==> src/rtl/rs485_pkg.sv <==
// Shared types and constants for the RS485 receive path.
package rs485_pkg;

  localparam int RS485_DATA_BITS = 8;

  typedef enum logic [1:0] {
    IDLE,
    START,
    DATA,
    STOP
  } byte_state_t;

  typedef enum logic [1:0] {
    WAIT_ADDR,
    GET_HI,
    GET_LO
  } frame_state_t;

endpackage

==> src/rtl/rs485_uart_rx.sv <==
// Rx synchronizer plus 8N1 byte FSM; byte_done/stop_err are asserted in the
// stop-bit sample cycle so the frame logic can register them at that edge.
module rs485_uart_rx
  import rs485_pkg::*;
#(
  parameter int CLKS_PER_BIT = 16
) (
  input  logic       PCLK,
  input  logic       rst_tx,
  input  logic       Rx,
  input  logic       en,
  output logic       byte_done,
  output logic [7:0] data_byte,
  output logic       stop_err,
  output logic       idle,
  output logic [1:0] byte_state
);

  localparam int CNT_W = $clog2(CLKS_PER_BIT);
  localparam logic [CNT_W-1:0] CNT_LAST = CNT_W'(CLKS_PER_BIT - 1);
  localparam logic [CNT_W-1:0] CNT_HALF = CNT_W'(CLKS_PER_BIT / 2 - 1);
  localparam logic [2:0]       BIT_LAST = 3'(RS485_DATA_BITS - 1);

  byte_state_t      state;
  logic             sync1;
  logic             sync2;
  logic             sync_prev;
  logic [CNT_W-1:0] cnt;
  logic [2:0]       bit_idx;
  logic [7:0]       shreg;
  logic             fall;
  logic             stop_sample;

  assign fall        = sync_prev & ~sync2;
  assign stop_sample = (state == STOP) && (cnt == CNT_LAST);
  assign byte_done   = stop_sample & sync2;
  assign stop_err    = stop_sample & ~sync2;
  assign data_byte   = shreg;
  assign idle        = (state == IDLE);
  assign byte_state  = state;

  always_ff @(posedge PCLK or negedge rst_tx) begin
    if (!rst_tx) begin
      sync1     <= 1'b1;
      sync2     <= 1'b1;
      sync_prev <= 1'b1;
      state     <= IDLE;
      cnt       <= '0;
      bit_idx   <= '0;
      shreg     <= '0;
    end else begin
      sync1     <= Rx;
      sync2     <= sync1;
      sync_prev <= sync2;
      case (state)
        IDLE: begin
          cnt <= '0;
          if (fall && en) begin
            // One cycle has already elapsed since the synced edge.
            cnt     <= CNT_W'(1);
            bit_idx <= '0;
            state   <= START;
          end
        end
        START: begin
          if (cnt == CNT_HALF) begin
            cnt   <= '0;
            state <= sync2 ? IDLE : DATA;
          end else begin
            cnt <= cnt + CNT_W'(1);
          end
        end
        DATA: begin
          if (cnt == CNT_LAST) begin
            cnt   <= '0;
            shreg <= {sync2, shreg[7:1]};
            if (bit_idx == BIT_LAST) begin
              state <= STOP;
            end else begin
              bit_idx <= bit_idx + 3'd1;
            end
          end else begin
            cnt <= cnt + CNT_W'(1);
          end
        end
        STOP: begin
          if (cnt == CNT_LAST) begin
            cnt   <= '0;
            state <= IDLE;
          end else begin
            cnt <= cnt + CNT_W'(1);
          end
        end
        default: state <= IDLE;
      endcase
    end
  end

endmodule

==> src/rtl/rs485_rx_deframer.sv <==
// Assembles addressed {addr, hi, lo} byte frames into 16-bit words.
// Handshake: word_out is held stable while word_valid is high; a word is
// consumed on any rising PCLK edge where word_valid && word_ready.
module rs485_rx_deframer
  import rs485_pkg::*;
#(
  parameter int CLKS_PER_BIT = 16,
  parameter int GAP_BITS     = 20
) (
  input  logic        PCLK,
  input  logic        rst_tx,
  input  logic        Rx,
  input  logic        en,
  input  logic [7:0]  sa,
  output logic [15:0] word_out,
  output logic        word_valid,
  input  logic        word_ready,
  output logic        seq_detect,
  output logic        frame_err,
  output logic        overrun,
  output logic        busy,
  output logic [1:0]  frame_state,
  output logic [1:0]  byte_state
);

  localparam int GAP_LIMIT = GAP_BITS * CLKS_PER_BIT;
  localparam int GAP_W     = $clog2(GAP_LIMIT + 1);
  localparam logic [GAP_W-1:0] GAP_LAST = GAP_W'(GAP_LIMIT - 1);

  frame_state_t state;
  logic [7:0]   hi_byte;
  logic [GAP_W-1:0] gap_cnt;
  logic         byte_done;
  logic [7:0]   data_byte;
  logic         stop_err;
  logic         idle;
  logic         gap_run;
  logic         gap_hit;

  rs485_uart_rx #(
    .CLKS_PER_BIT(CLKS_PER_BIT)
  ) u_uart_rx (
    .PCLK      (PCLK),
    .rst_tx    (rst_tx),
    .Rx        (Rx),
    .en        (en),
    .byte_done (byte_done),
    .data_byte (data_byte),
    .stop_err  (stop_err),
    .idle      (idle),
    .byte_state(byte_state)
  );

  assign gap_run     = ((state == GET_HI) || (state == GET_LO)) && idle;
  assign gap_hit     = gap_run && (gap_cnt == GAP_LAST);
  assign busy        = (state != WAIT_ADDR) || !idle;
  assign frame_state = state;

  always_ff @(posedge PCLK or negedge rst_tx) begin
    if (!rst_tx) begin
      state      <= WAIT_ADDR;
      hi_byte    <= '0;
      word_out   <= '0;
      word_valid <= 1'b0;
      seq_detect <= 1'b0;
      frame_err  <= 1'b0;
      overrun    <= 1'b0;
      gap_cnt    <= '0;
    end else begin
      seq_detect <= 1'b0;
      overrun    <= 1'b0;
      frame_err  <= stop_err || gap_hit;
      gap_cnt    <= (gap_run && !gap_hit) ? gap_cnt + GAP_W'(1) : '0;
      if (word_valid && word_ready) begin
        word_valid <= 1'b0;
      end
      case (state)
        WAIT_ADDR: begin
          if (byte_done && (data_byte == sa)) begin
            seq_detect <= 1'b1;
            state      <= GET_HI;
          end
        end
        GET_HI: begin
          if (byte_done) begin
            hi_byte <= data_byte;
            state   <= GET_LO;
          end else if (stop_err || gap_hit) begin
            state <= WAIT_ADDR;
          end
        end
        GET_LO: begin
          if (byte_done) begin
            // A word accepted this same cycle frees the register for the new one.
            if (!word_valid || word_ready) begin
              word_out   <= {hi_byte, data_byte};
              word_valid <= 1'b1;
            end else begin
              overrun <= 1'b1;
            end
            state <= WAIT_ADDR;
          end else if (stop_err || gap_hit) begin
            state <= WAIT_ADDR;
          end
        end
        default: state <= WAIT_ADDR;
      endcase
    end
  end

endmodule

==> config.mk <==
export PLATFORM = ihp-sg13g2
export DESIGN_NAME = rs485_rx_deframer
export DESIGN_NICKNAME = d
export VERILOG_FILES = /design/src/rtl/rs485_pkg.sv /design/src/rtl/rs485_uart_rx.sv /design/src/rtl/rs485_rx_deframer.sv
export SDC_FILE = /design/constraint.sdc
export NUM_CORES = 1
export LEC_CHECK = 0
export BUFFER_PORTS_ARGS = -buffer_cell sg13g2_buf_2
export CAP_MARGIN = 10
export CORE_ASPECT_RATIO = 0.5
export CORE_MARGIN = 24
export CORE_UTILIZATION = 40
export CTS_BUF_LIST = sg13g2_buf_8 sg13g2_buf_16
export DETAILED_ROUTE_END_ITERATION = 12
export SLEW_MARGIN = 10
export SYNTH_ARGS = -nofsm -noshare
export SYNTH_HDL_FRONTEND = slang
export SYNTH_SLANG_ARGS = --single-unit
==> constraint.sdc <==
create_clock -name PCLK -period 2.7 [get_ports PCLK]
set_input_delay 0.27 -clock PCLK [delete_from_list [all_inputs] [get_ports PCLK]]
set_output_delay 0.27 -clock PCLK [all_outputs]
set_load 0.01 [all_outputs]
# ---- Word level (Yosys, flattened, before mapping)
# Index checks and enable logic that the tools add are counted.
dict set report word_totals {
  regBits 59
  latchBits 0
  ram_bits 0
  mem_bits_ro 0
  input_bits 13
  output_inout_bits 25
  word_cells 93
  memories 0
}
dict set report op_classes {
  addsub 3
  n_mul 0
  div 0
  magnitude_cmp 0
  eq_ne 17
  n_shift 0
  muxes 30
  bitwise_logic 4
  reduce_logical 24
}
# operator n
set ops {}
lappend ops {{$mux W2} 10}
lappend ops {{$pmux W4 S3} 1}
lappend ops {{$mux W1} 10}
lappend ops {{$add A9 B1 Y9 const B} 1}
lappend ops {{$eq A9 B9 Y1 const B} 1}
lappend ops {{$mux W3} 3}
lappend ops {{$mux W9} 1}
lappend ops {{$eq A8 B8 Y1} 1}
lappend ops {{$mux W4} 2}
lappend ops {{$ne A2 B1 Y1 const B} 4}
lappend ops {{$pmux W2 S4} 1}
lappend ops {{$logic_and A1 B1 Y1} 7}
lappend ops {{$eq A2 B2 Y1 const B} 3}
lappend ops {{$ne A2 B2 Y1 const B} 3}
lappend ops {{$pmux W2 S3} 1}
lappend ops {{$pmux W3 S2} 1}
lappend ops {{$reduce_and A5 Y1} 1}
lappend ops {{$add A4 B1 Y4 const B} 1}
lappend ops {{$eq A2 B1 Y1 const B} 2}
lappend ops {{$eq A4 B3 Y1 const B} 1}
lappend ops {{$eq A4 B4 Y1 const B} 1}
lappend ops {{$logic_not A2 Y1} 2}
lappend ops {{$logic_or A1 B1 Y1} 4}
lappend ops {{$reduce_and A2 Y1} 2}
lappend ops {{other kinds (9)} 14}

# ---- Longest topological paths before layout
# Gate-level depths: netlist of the first run.
dict set report logic_depth {
  depth_word 8
  mapped_depth 6
  ltp_nobuf 4
}

# ---- Hierarchy
# Synthesis of the first run repeated with hierarchy kept, for this count alone.
dict set report hier_totals {
  cells_unflattened 208
  hier_area_um2 4710.1
}
# mod instances cells_per_inst area_each_um2 seq_area_each_um2
set modules_own_cells {}
lappend modules_own_cells {rs485_rx_deframer 1 132 3095.4 1910.6}
lappend modules_own_cells {rs485_uart_rx 1 76 1614.7 979.8}

# ---- Least setup slack after synthesis of the first run
# Ideal clock, no wire load.
dict set report synth_timing {
  kind {register to register}
  start {reg u_uart_rx.state[1], in the netlist u_uart_rx.byte_state[1]}
  end {reg word_out[10]}
  setup_time_ns 0.118
  t_arrival_ns 1.054
  required_time_ns 2.582
  slack_ns 1.528
  stages_incl_launch_ff 7
  path_buffers 2
  synth_period_minus_slack_ns 1.172
  cell_sequence {dfrbpq_1 > nand2_1 > or4_1 > nand2b_2 > buf_8 > buf_16 > mux2_1}
}
dict set report synth_via {
  elab_chain_len 4
}
# item line
set synth_lines {}
lappend synth_lines {{start, declared} rs485_uart_rx.sv:24} ;# byte_state_t state;
lappend synth_lines {{start signal, assigned} rs485_uart_rx.sv:68} ;# state <= sync2 ? IDLE : DATA;
lappend synth_lines {{$eq A2 B2 Y1} rs485_uart_rx.sv:35} ;# assign stop_sample = (state == STOP) && (cnt == CNT_LAST);
lappend synth_lines {{$logic_and A1 B1 Y1} rs485_uart_rx.sv:35}
lappend synth_lines {{$and A1 B1 Y1} rs485_uart_rx.sv:36} ;# assign byte_done = stop_sample & sync2;
lappend synth_lines {{$reduce_and A3 Y1 (no source line)} -}
lappend synth_lines {{end signal, assigned} rs485_rx_deframer.sv:96} ;# word_out <= {hi_byte, data_byte};
lappend synth_lines {{end, declared} rs485_rx_deframer.sv:15} ;# output logic [15:0] word_out,
# No other way between the ends.
# A chain may end at the register's enable or synchronous reset.

# ---- Final worst setup path of the first run
dict set report layout_timing {
  start {reg u_uart_rx.cnt[3]}
  end {reg word_out[10]}
}
dict set report layout_via {
  elab_chain_len 4
}
# item line
set layout_lines {}
lappend layout_lines {{start, declared} rs485_uart_rx.sv:28} ;# logic [CNT_W-1:0] cnt;
lappend layout_lines {{start signal, assigned} rs485_uart_rx.sv:70} ;# cnt <= cnt + CNT_W'(1);
lappend layout_lines {{start signal, assigned} rs485_uart_rx.sv:83} ;# cnt <= cnt + CNT_W'(1);
lappend layout_lines {{start signal, assigned} rs485_uart_rx.sv:91} ;# cnt <= cnt + CNT_W'(1);
lappend layout_lines {{$eq A4 B4 Y1} rs485_uart_rx.sv:35}
lappend layout_lines {{$logic_and A1 B1 Y1} rs485_uart_rx.sv:35}
lappend layout_lines {{$and A1 B1 Y1} rs485_uart_rx.sv:36}
lappend layout_lines {{$reduce_and A3 Y1 (no source line)} -}
# No other way between the ends.

==> metrics, run 1 <==
outcome=finished, violations left; failing checks=max-fanout violations; max-cap violations=0; clock sink count=~60; GRT Util Overall=0.0426; Longest Clk Path Bufs=2; peak fanout along the critical path=8; synth warn=1; Hold Startpoint=Rx; overall power=~0.0027 W; actual slew at the worst max-slew pin=0.303 ns; 1st-pass router iterations=4; reg-to-reg endpoint=word_out[10]; dpl cell area=about 5000 um2; Worst-path clk slew=around 0.03 ns; critical path class=register to register; # Taps=0; number of nets with antenna violations after routing=0; CP arrival=roughly 1.5 ns; Via density=about 6.1; GRT overflow=0; VDD IR max=3540 uV; CTS tree=done; crit share post-route=0.488; WL final=roughly 7400 um; largest net degree at the start of global routing=17; setup TNS=0 ns; flop-to-flop setup slack=between 1 and 1.5 ns; post-synth top area share=0.622; cts bufs inserted=17; Rows=19; Yosys top cell by area=dfrbpq_1; Clock Skew=between 0.003 and 0.004 ns; share of cells above drive strength 1=0.212; count of input and output buffers=37; kind of end point of the critical path=register; synth unique cells=29; hold depth=2; Post-CTS Resized=0; Layout area overhead=24.5%; Avg Inst Size Synth=about 23 um2; # hold bufs at CTS=0; Skew-Pair Late Insertion Delay=just under 0.3 ns; Worst R2R Start=u_uart_rx.cnt[3]; setup ws final=between 1 and 1.5 ns; Clk Tree Root Cell=buf_8; initial core utilization=0.426; gpl congestion=about 0.45; setup repair after global routing missed its margin=no; vias in the first global route=about 1800; Power Density=462 nW/um2; width of the die=approximately 200 um; startpoint types=register; Hold EP=u_uart_rx.sync1; largest cells by area after synthesis=dfrbpq_1 62%, mux2_1 12%, xnor2_1 4.1%; cell area after synthesis=4650 um2; Avg WL per Cell=about 27 um; Fin. Hold Viols=0; initial antenna violation count=0; # DRC=0; max-fanout violation count=1; DP HPWL=roughly 5600 um; Place WS=~1.4 ns; chip height=roughly 120 um; endpoints failing setup=0; die area=between 20000 and 25000 um2; worst reg-to-reg path cell count=5; Max Slew Vio Count=0; Synth Register Bits=59; first-pass GRT wire length=11900 um; Ports=38; total number of vias=roughly 1700; Syn Inst Count=between 200 and 250; Final nets=approximately 280; Hold Crit Class=input pin to register; post-layout util=0.530; Post-CTS Setup Bufs=0; Ant. Diodes=0; min Tclk post-route=roughly 1.3 ns; post-synthesis sequential area ratio=0.622; fin area=5790 um2; relative slew slack=0.879; First DRT Iteration DRCs=53; H-tree level count=4; syn_nets=217; core area=roughly 11000 um2; Synth Flop Type=dfrbpq_1; f_max=759 MHz; Pleak=between 300 and 400 nW; CP required=between 2 and 3 ns
where the power goes:
group	switching, W	internal (W)
registers	0.0000407	0.00127
logic	0.0000896	0.0000673
clock network	0.000316	0.000889
total	0.000446	0.00223
registers in the layout (all words and copies together), names as in the netlist:
name and cells:
u_uart_rx.sync2 1, u_uart_rx.sync1 1, u_uart_rx.cnt 4, overrun 1, frame_err 1, word_out 16, frame_state 2, seq_detect 1
u_uart_rx.sync_prev 1, u_uart_rx.byte_state 2, u_uart_rx.bit_idx 3, gap_cnt 9, hi_byte 8, u_uart_rx.data_byte 8, word_valid 1
cell usage in the layout, fill, tap and decap left out, drive strengths merged:
master,Yosys,layout
a21oi,6,6
a221oi,2,2
a22oi,1,1
and2,2,2
and3,2,2
and4,2,2
buf,4,69
dfrbpq,59,59
inv,5,10
mux2,32,32
nand2,12,12
nand2b,6,6
nand3,6,6
nand3b,1,1
nand4,5,5
nor2,19,19
nor2b,2,2
nor3,5,5
nor4,4,4
o21ai,4,4
or2,5,5
or4,1,1
xnor2,13,13
xor2,6,6
final cells by class:
cell class | count | area (um2)
multi-input combinational | 136 | 1650
clock buffer | 17 | 749
inverter | 5 | 27.2
fill | 586 | 5140
sequential | 59 | 2890
timing repair buffer | 52 | 445
clock inverter | 5 | 27.2
critical path, stage by stage (launching register included):
cell	delay [ns]
dfrbpq_1	0.23
nand2_1	0.17
or4_1	0.26
nand2b_2	0.17
buf_1	0.20
mux2_1	0.17
cell usage after synthesis (2+ instances only):
library cell  number
a21oi_1            6
a221oi_1           2
and2_1             2
and4_1             2
buf_1              2
dfrbpq_1          59
inv_1              5
mux2_1            32
nand2_1           12
nand2b_1           4
nand2b_2           2
nand3_1            6
nand4_1            5
nor2_1            19
nor2b_1            2
nor3_1             5
nor4_1             3
o21ai_1            4
or2_1              5
xnor2_1           13
xor2_1             6
stage by stage:
step / std cells / hold slack (ns)
floorplan: 204 / 0.184
global placement: 252 / 0.186
detailed placement: 252 / 0.186
CTS: 274 / 0.0879
global route: 274 / 0.0816
finish: 274 / 0.0947
kinds of logic after synthesis:
group,Yosys count,share of synthesized area
multiplexers,32,0.125
AND/OR/NAND/NOR,72,0.142
buffers and inverters,9,0.0238
XOR/XNOR,19,0.0593
AO/OA/AOI/OAI,13,0.0281
flip-flops,59,0.622
worst max-delay path by stage:
| stage | from | cells after the start | to |
|---|---|---|---|
| 3_3_place_gp | u_uart_rx.cnt[0] | 5 | word_out[4] |
| 2_1_floorplan | u_uart_rx.byte_state[1] | 6 | word_out[10] |
| 3_5_place_dp | u_uart_rx.cnt[0] | 5 | u_uart_rx.bit_idx[2] |
| 4_1_cts | u_uart_rx.cnt[0] | 5 | u_uart_rx.bit_idx[2] |
| 6_report | u_uart_rx.cnt[3] | 5 | word_out[10] |
| 5_1_grt | u_uart_rx.cnt[0] | 5 | u_uart_rx.bit_idx[2] |
layer usage:
layer / GRT usage / routed length (um) / up-vias
Metal1: - / - / 895
Metal2: 0.112 / 4290 / 759
Metal3: 0.0638 / 2990 / 20
Metal4: 0 / 89 / 0
Metal5: 0 / 0 / -
Note: power is estimated with default switching activity, not from simulation.
==> inputs of run 2 (changes only) <==
Clock period 2.7 ns to 1.3 ns, I/O delays scaled along.
==> metrics, run 2 (same netlist as run 1, synthesis figures left out) <==
chip height=124 um (unchanged); f_max=836 MHz (+10%); reg-to-reg endpoint=word_out[13]; cts bufs inserted=17 (unchanged); endpoints failing setup=0 (unchanged); Final nets=294 (+3.5%); max-fanout violation count=1 (unchanged); critical path class=register to register; Critical Path Max Stage Delay=0.23 ns (-0.03 ns); most frequent cells in the layout=59 x dfrbpq_1, 41 x buf_2, 32 x mux2_1, 19 x nor2_1, 19 x buf_1; vias in the first global route=1848 (+2.3%); H-tree level count=4 (unchanged); Most flops, register=word_out; DP HPWL=5910 um (+4.7%); crit share post-route=0.920 (+0.432); Avg WL per Cell=27.3 um (+1.6%); Longest Clk Path Bufs=2 (unchanged); outcome=finished, violations left; clock sink count=59 (unchanged); CP arrival=1.36 ns (-0.13 ns); CTS tree=done; post-layout util=0.539 (+0.00963); First DRT Iteration DRCs=83 (+57%); setup TNS=0 ns (unchanged); actual slew at the worst max-slew pin=0.287 ns (-0.0162 ns); Pleak=361 nW (-0.99%); Rows=19 (unchanged); worst reg-to-reg path cell count=5 (unchanged); flip-flop count of the largest register after layout=16 (unchanged); max-cap violations=0 (unchanged); Clock Skew=0.00353 ns (+0.000450 ns); peak fanout along the critical path=8 (unchanged); Ports=38 (unchanged); die area=24900 um2 (unchanged); setup repair after global routing missed its margin=no; initial core utilization=0.426 (unchanged); Clk Tree Root Cell=buf_8; gpl congestion=0.451 (about the same); Hold Crit Class=input pin to async pin; total number of vias=1722 (+2.9%); startpoint types=register; Skew-Pair Late Insertion Delay=0.29 ns (about the same); flop-to-flop setup slack=0.10 ns (-1.28 ns); min Tclk post-route=1.20 ns (-0.121 ns); GRT overflow=0 (unchanged); most common cell after layout, fill and taps aside=dfrbpq_1; failing checks=max-fanout violations; Ant. Diodes=0 (unchanged); Via density=6.06 (-0.75%); width of the die=200 um (unchanged); Fin. Hold Viols=0 (unchanged); share of cells above drive strength 1=0.222 (+0.0102); Top Family by Delay on Critical Path=simple AND/OR/NAND/NOR gates; CP required=1.47 ns (-1.40 ns); slowest cell on the critical path=or4_1; crit path launch=u_uart_rx.cnt[2]; first-pass GRT wire length=12400 um (+4.6%); initial antenna violation count=0 (unchanged); Largest regs=word_out (16), gap_cnt (9); 1st-pass router iterations=4 (unchanged); Layout area overhead=26.7%; VDD IR max=14200 uV (+300%); Power Density=946 nW/um2 (+100%); Worst-path clk slew=0.03 ns (about the same); kind of end point of the critical path=register; number of nets with antenna violations after routing=0 (unchanged); relative slew slack=0.886 (+0.00647); worst-path cell chain=nand4_1 -> or4_1 -> nand2b_2 -> buf_2 -> mux2_1; # DRC=0 (unchanged); core area=10900 um2 (unchanged); Max Slew Vio Count=0 (unchanged); GRT Util Overall=0.0450 (+0.00239); largest net degree at the start of global routing=17 (unchanged); WL final=7760 um (+5.3%); # Taps=0 (unchanged); Worst R2R Start=u_uart_rx.cnt[2]; Post-CTS Resized=0 (unchanged); WP buf/inv=1 (unchanged); count of input and output buffers=37 (unchanged)
[run 2: changes by cell type in the layout (fill, tap and decap cells not counted)]
cell,delta
buf_1,+4
buf_8,+1
dlygate4sd3_1,+1
buf_2,+4
[run 2: worst max path at each step]
stage,cells past startpoint,endpoint
after floorplan,6,word_out[10]
after global placement,5,word_out[13]
after detailed placement,5,word_out[13]
after CTS,5,word_out[0]
after global routing,5,word_out[13]
final,5,word_out[13]
[run 2: per-layer routing]
metal | wire length, um | global-route usage | vias to the layer above
Metal1 | - | - | 916
Metal2 | 4570 | 0.115 | 790
Metal3 | 3140 | 0.0695 | 16
Metal4 | 51 | 0.000177 | 0
Metal5 | 0 | 0 | -
[run 2: final cells by class]
cell class | instances | area [um2]
inverter | 5 | 27.2
fill | 567 | 5030
multi-input combinational | 136 | 1650
clock inverter | 5 | 27.2
clock buffer | 17 | 749
sequential | 59 | 2890
timing repair buffer | 62 | 550
[run 2: power breakdown]
group	switching [W]	internal, W
clock network	0.000659	0.00185
logic	0.000203	0.000157
registers	0.0000738	0.00264
total	0.000936	0.00464
[run 2: metrics by stage]
stage	cell area (um2)	hold slack, ns	total power [W]	std cells	setup WS, ns
after CTS	5890	0.0520	0.00561	283	0.0835
after floorplan	4650	0.181	0.00292	204	0.128
after global placement	5090	0.185	0.00307	260	0.121
after detailed placement	5090	0.186	0.00309	260	0.0908
final	5890	0.0596	0.00558	284	0.104
after global routing	5890	0.0484	0.00576	284	0.0290
[run 2: timing repair]
action,in CTS,in global routing
hold buffers,1,0
endpoints found under the setup margin,0,4
endpoints found under the hold margin,1,0
setup buffers,0,1
==> inputs of run 3 (changes only) <==
Settings changed: ABC_AREA set to 1.
==> metrics, run 3 <==
Layout area overhead=27.2%; DP HPWL=5940 um (+0.52%); WL final=7730 um (-0.36%); First DRT Iteration DRCs=124 (+49%); Clock Skew=0.00817 ns (+0.00464 ns); kind of end point of the critical path=register; Synth Flop Type=dfrbpq_1; Max Slew Vio Count=0 (unchanged); actual slew at the worst max-slew pin=0.225 ns (-0.0615 ns); setup ws final=0.110 ns (+0.00623 ns); Ports=38 (unchanged); gpl congestion=0.453 (+0.33%); cts bufs inserted=17 (unchanged); GRT overflow=0 (unchanged); Place WS=0.0509 ns (-0.0399 ns); Yosys top cell by area=dfrbpq_1; Rows=19 (unchanged); fin area=5910 um2 (+0.28%); count of input and output buffers=37 (unchanged); Fill cells=606 (+6.9%); peak fanout along the critical path=7 (-1); max-cap violations=0 (unchanged); outcome=finished, violations left; multi-input logic area=1470 um2 (-11%); Avg WL per Cell=22.0 um (-19%); Longest Clk Path Bufs=2 (unchanged); Final nets=361 (+23%); crit share post-route=0.915 (-0.00480); Worst R2R Start=u_uart_rx.cnt[0]; Power Density=957 nW/um2 (+1.1%); reg-to-reg endpoint=word_out[8]; most frequent cell after synthesis=dfrbpq_1; vias in the first global route=2059 (+11%); GR Util Metal4=0 (-0.000177); Critical Path Max Stage Delay=0.21 ns (-0.02 ns); Most Used Layer, Global Route=Metal2; most frequent cells in the layout=59 x dfrbpq_1, 53 x nand2_1, 44 x inv_1, 40 x o21ai_1, 38 x buf_2; min Tclk post-route=1.19 ns (-0.00623 ns); chip height=124 um (about the same); H-tree level count=4 (unchanged); Skew-Pair Late Insertion Delay=0.29 ns (about the same); largest net degree at the start of global routing=17 (unchanged); Metal3 usage=0.0695 (unchanged); largest cells by area after synthesis=dfrbpq_1 62%, nand2_1 8.3%, o21ai_1 7.8%; f_max=841 MHz (+0.52%); die area=24900 um2 (about the same); simple logic cell fraction of the synthesized area=0.195 (+0.0529); slowest cell on the critical path=dfrbpq_1; xor and xnor area share after synthesis=0.0281 (-0.0312); initial core utilization=0.425 (-0.000498); largest family of logic cells by synthesized area=simple AND/OR/NAND/NOR gates; relative slew slack=0.910 (+0.0245); Syn Inst Count=272 (+33%); synth unique cells=21 (-28%); critical path class=register to register; CP arrival=1.35 ns (about the same); post-synthesis sequential area ratio=0.622 (+0.000733); most common cell after layout, fill and taps aside=dfrbpq_1; startpoint types=register; synth warn=1 (unchanged); Avg Inst Size Synth=17.1 um2 (-25%); dpl cell area=5080 um2 (-0.32%); worst reg-to-reg path cell count=8 (+3); VDD IR max=20000 uV (+41%); initial antenna violation count=0 (unchanged); total number of vias=1945 (+13%); syn_nets=285 (+31%); Hold Crit Class=input pin to register; Largest regs=word_out (16), gap_cnt (9); # Taps=0 (unchanged); multiplexer share of the synthesized area=0 (-0.125); Synth top cells by count=59 x dfrbpq_1, 53 x nand2_1, 40 x inv_1, 40 x o21ai_1, 24 x nor2_1; Pleak=353 nW (-2.3%); Worst-path clk slew=0.03 ns (about the same); post-synth top area share=0.622 (+0.000733); share of cells above drive strength 1=0.188 (-0.0338); Ant. Diodes=0 (unchanged); Via density=5.54 (-8.6%); # DRC=0 (unchanged); endpoints failing setup=0 (unchanged); Clk Tree Root Cell=buf_8; 1st-pass router iterations=4 (unchanged); Fin. Hold Viols=0 (unchanged); Hold Startpoint=word_ready; first-pass GRT wire length=12500 um (+1.0%); CTS tree=done; cell area after synthesis=4640 um2 (-0.12%); core area=10900 um2 (unchanged); worst-path cell chain=nand3_1 -> nor2_2 -> nand2_2 -> nor3_2 -> nand2_2 -> buf_1 -> buf_1 -> o21ai_1; Synth Register Bits=59 (unchanged); CP required=1.46 ns (about the same); Hold EP=overrun; max-fanout violation count=1 (unchanged); Most flops, register=word_out; number of nets with antenna violations after routing=0 (unchanged); flip-flop count of the largest register after layout=16 (unchanged); FF/Latch Area=2890 um2 (unchanged); failing checks=max-fanout violations; Compound-Gate Fraction of Synth Area=0.0933 (+0.0653); flop-to-flop setup slack=0.11 ns (about the same); hold depth=3; clock sink count=59 (unchanged); GRT Util Overall=0.0448 (-0.000274); width of the die=200 um (about the same); Metal2 usage in global routing=0.114 (-0.00106)
## run 3: cell types whose count changed after synthesis, sizes merged, moves of 3 or more
cell | before | now
inv | 5 | 40
mux2 | 32 | 0
nand2 | 12 | 56
nand3 | 6 | 9
nand4 | 5 | 1
nor2 | 19 | 27
nor3 | 5 | 11
nor4 | 4 | 0
o21ai | 4 | 40
or2 | 5 | 0
xnor2 | 13 | 1
## run 3: worst max path at each step
stage / from / endpoint / slack (ns)
after floorplan: u_uart_rx.cnt[0] / word_out[10] / 0.27
after global placement: u_uart_rx.cnt[0] / word_out[2] / 0.14
after detailed placement: u_uart_rx.cnt[0] / word_out[4] / 0.05
after CTS: u_uart_rx.cnt[0] / word_out[6] / 0.05
after global routing: u_uart_rx.cnt[0] / word_out[13] / -0.003
final: u_uart_rx.cnt[0] / word_out[8] / 0.11
## run 3: metrics by stage
| step | TNS [ns] | hold WS (ns) | total power (W) | utilization | instances |
|---|---|---|---|---|---|
| after floorplan | 0 | 0.181 | 0.00301 | - | 272 |
| after global placement | 0 | 0.186 | 0.00314 | 0.465 | 323 |
| after detailed placement | 0 | 0.188 | 0.00316 | 0.465 | 323 |
| after CTS | 0 | 0.0513 | 0.00569 | 0.537 | 346 |
| after global routing | -0.00307 | 0.0562 | 0.00587 | 0.541 | 351 |
| final | 0 | 0.0681 | 0.00566 | 0.541 | 351 |
## run 3: timing repair
item / in CTS / in global routing
endpoints found under the hold margin: 1 / 0
resized for setup: 0 / 2
setup buffers: 0 / 5
hold buffers: 1 / 0
endpoints found under the setup margin: 0 / 17
## run 3: layer usage
layer / wire length [um] / part of all wire
Metal5: 0 / 0
Metal4: 66 / 0.0085
Metal3: 3220 / 0.42
Metal2: 4450 / 0.58
## run 3: cell families after synthesis
kind of cell | count (synthesis)
XOR/XNOR | 9
buffers and inverters | 45
flip-flops | 59
AND/OR/NAND/NOR | 112
AO/OA/AOI/OAI | 47
## run 3: final cells by class
| type | count | share of cell area |
|---|---|---|
| clock buffer | 17 | 0.127 |
| clock inverter | 5 | 0.00461 |
| inverter | 40 | 0.0372 |
| multi-input combinational | 168 | 0.249 |
| sequential | 59 | 0.489 |
| timing repair buffer | 62 | 0.0933 |
## run 3: worst max-delay path: cells and delay by family, from the launching register on
kind,cells,cell delay (ns)
compound gates,1,0.09
buf+inv,2,0.19
flops,1,0.21
simple gates,5,0.58
## run 3: where the power goes
part / total [W] / internal (W) / switching (W)
Clock: 0.00251 / 0.00185 / 0.000658
Sequential: 0.00273 / 0.00266 / 0.0000674
Combinational: 0.000420 / 0.000148 / 0.000272
Total: 0.00566 / 0.00466 / 0.000997
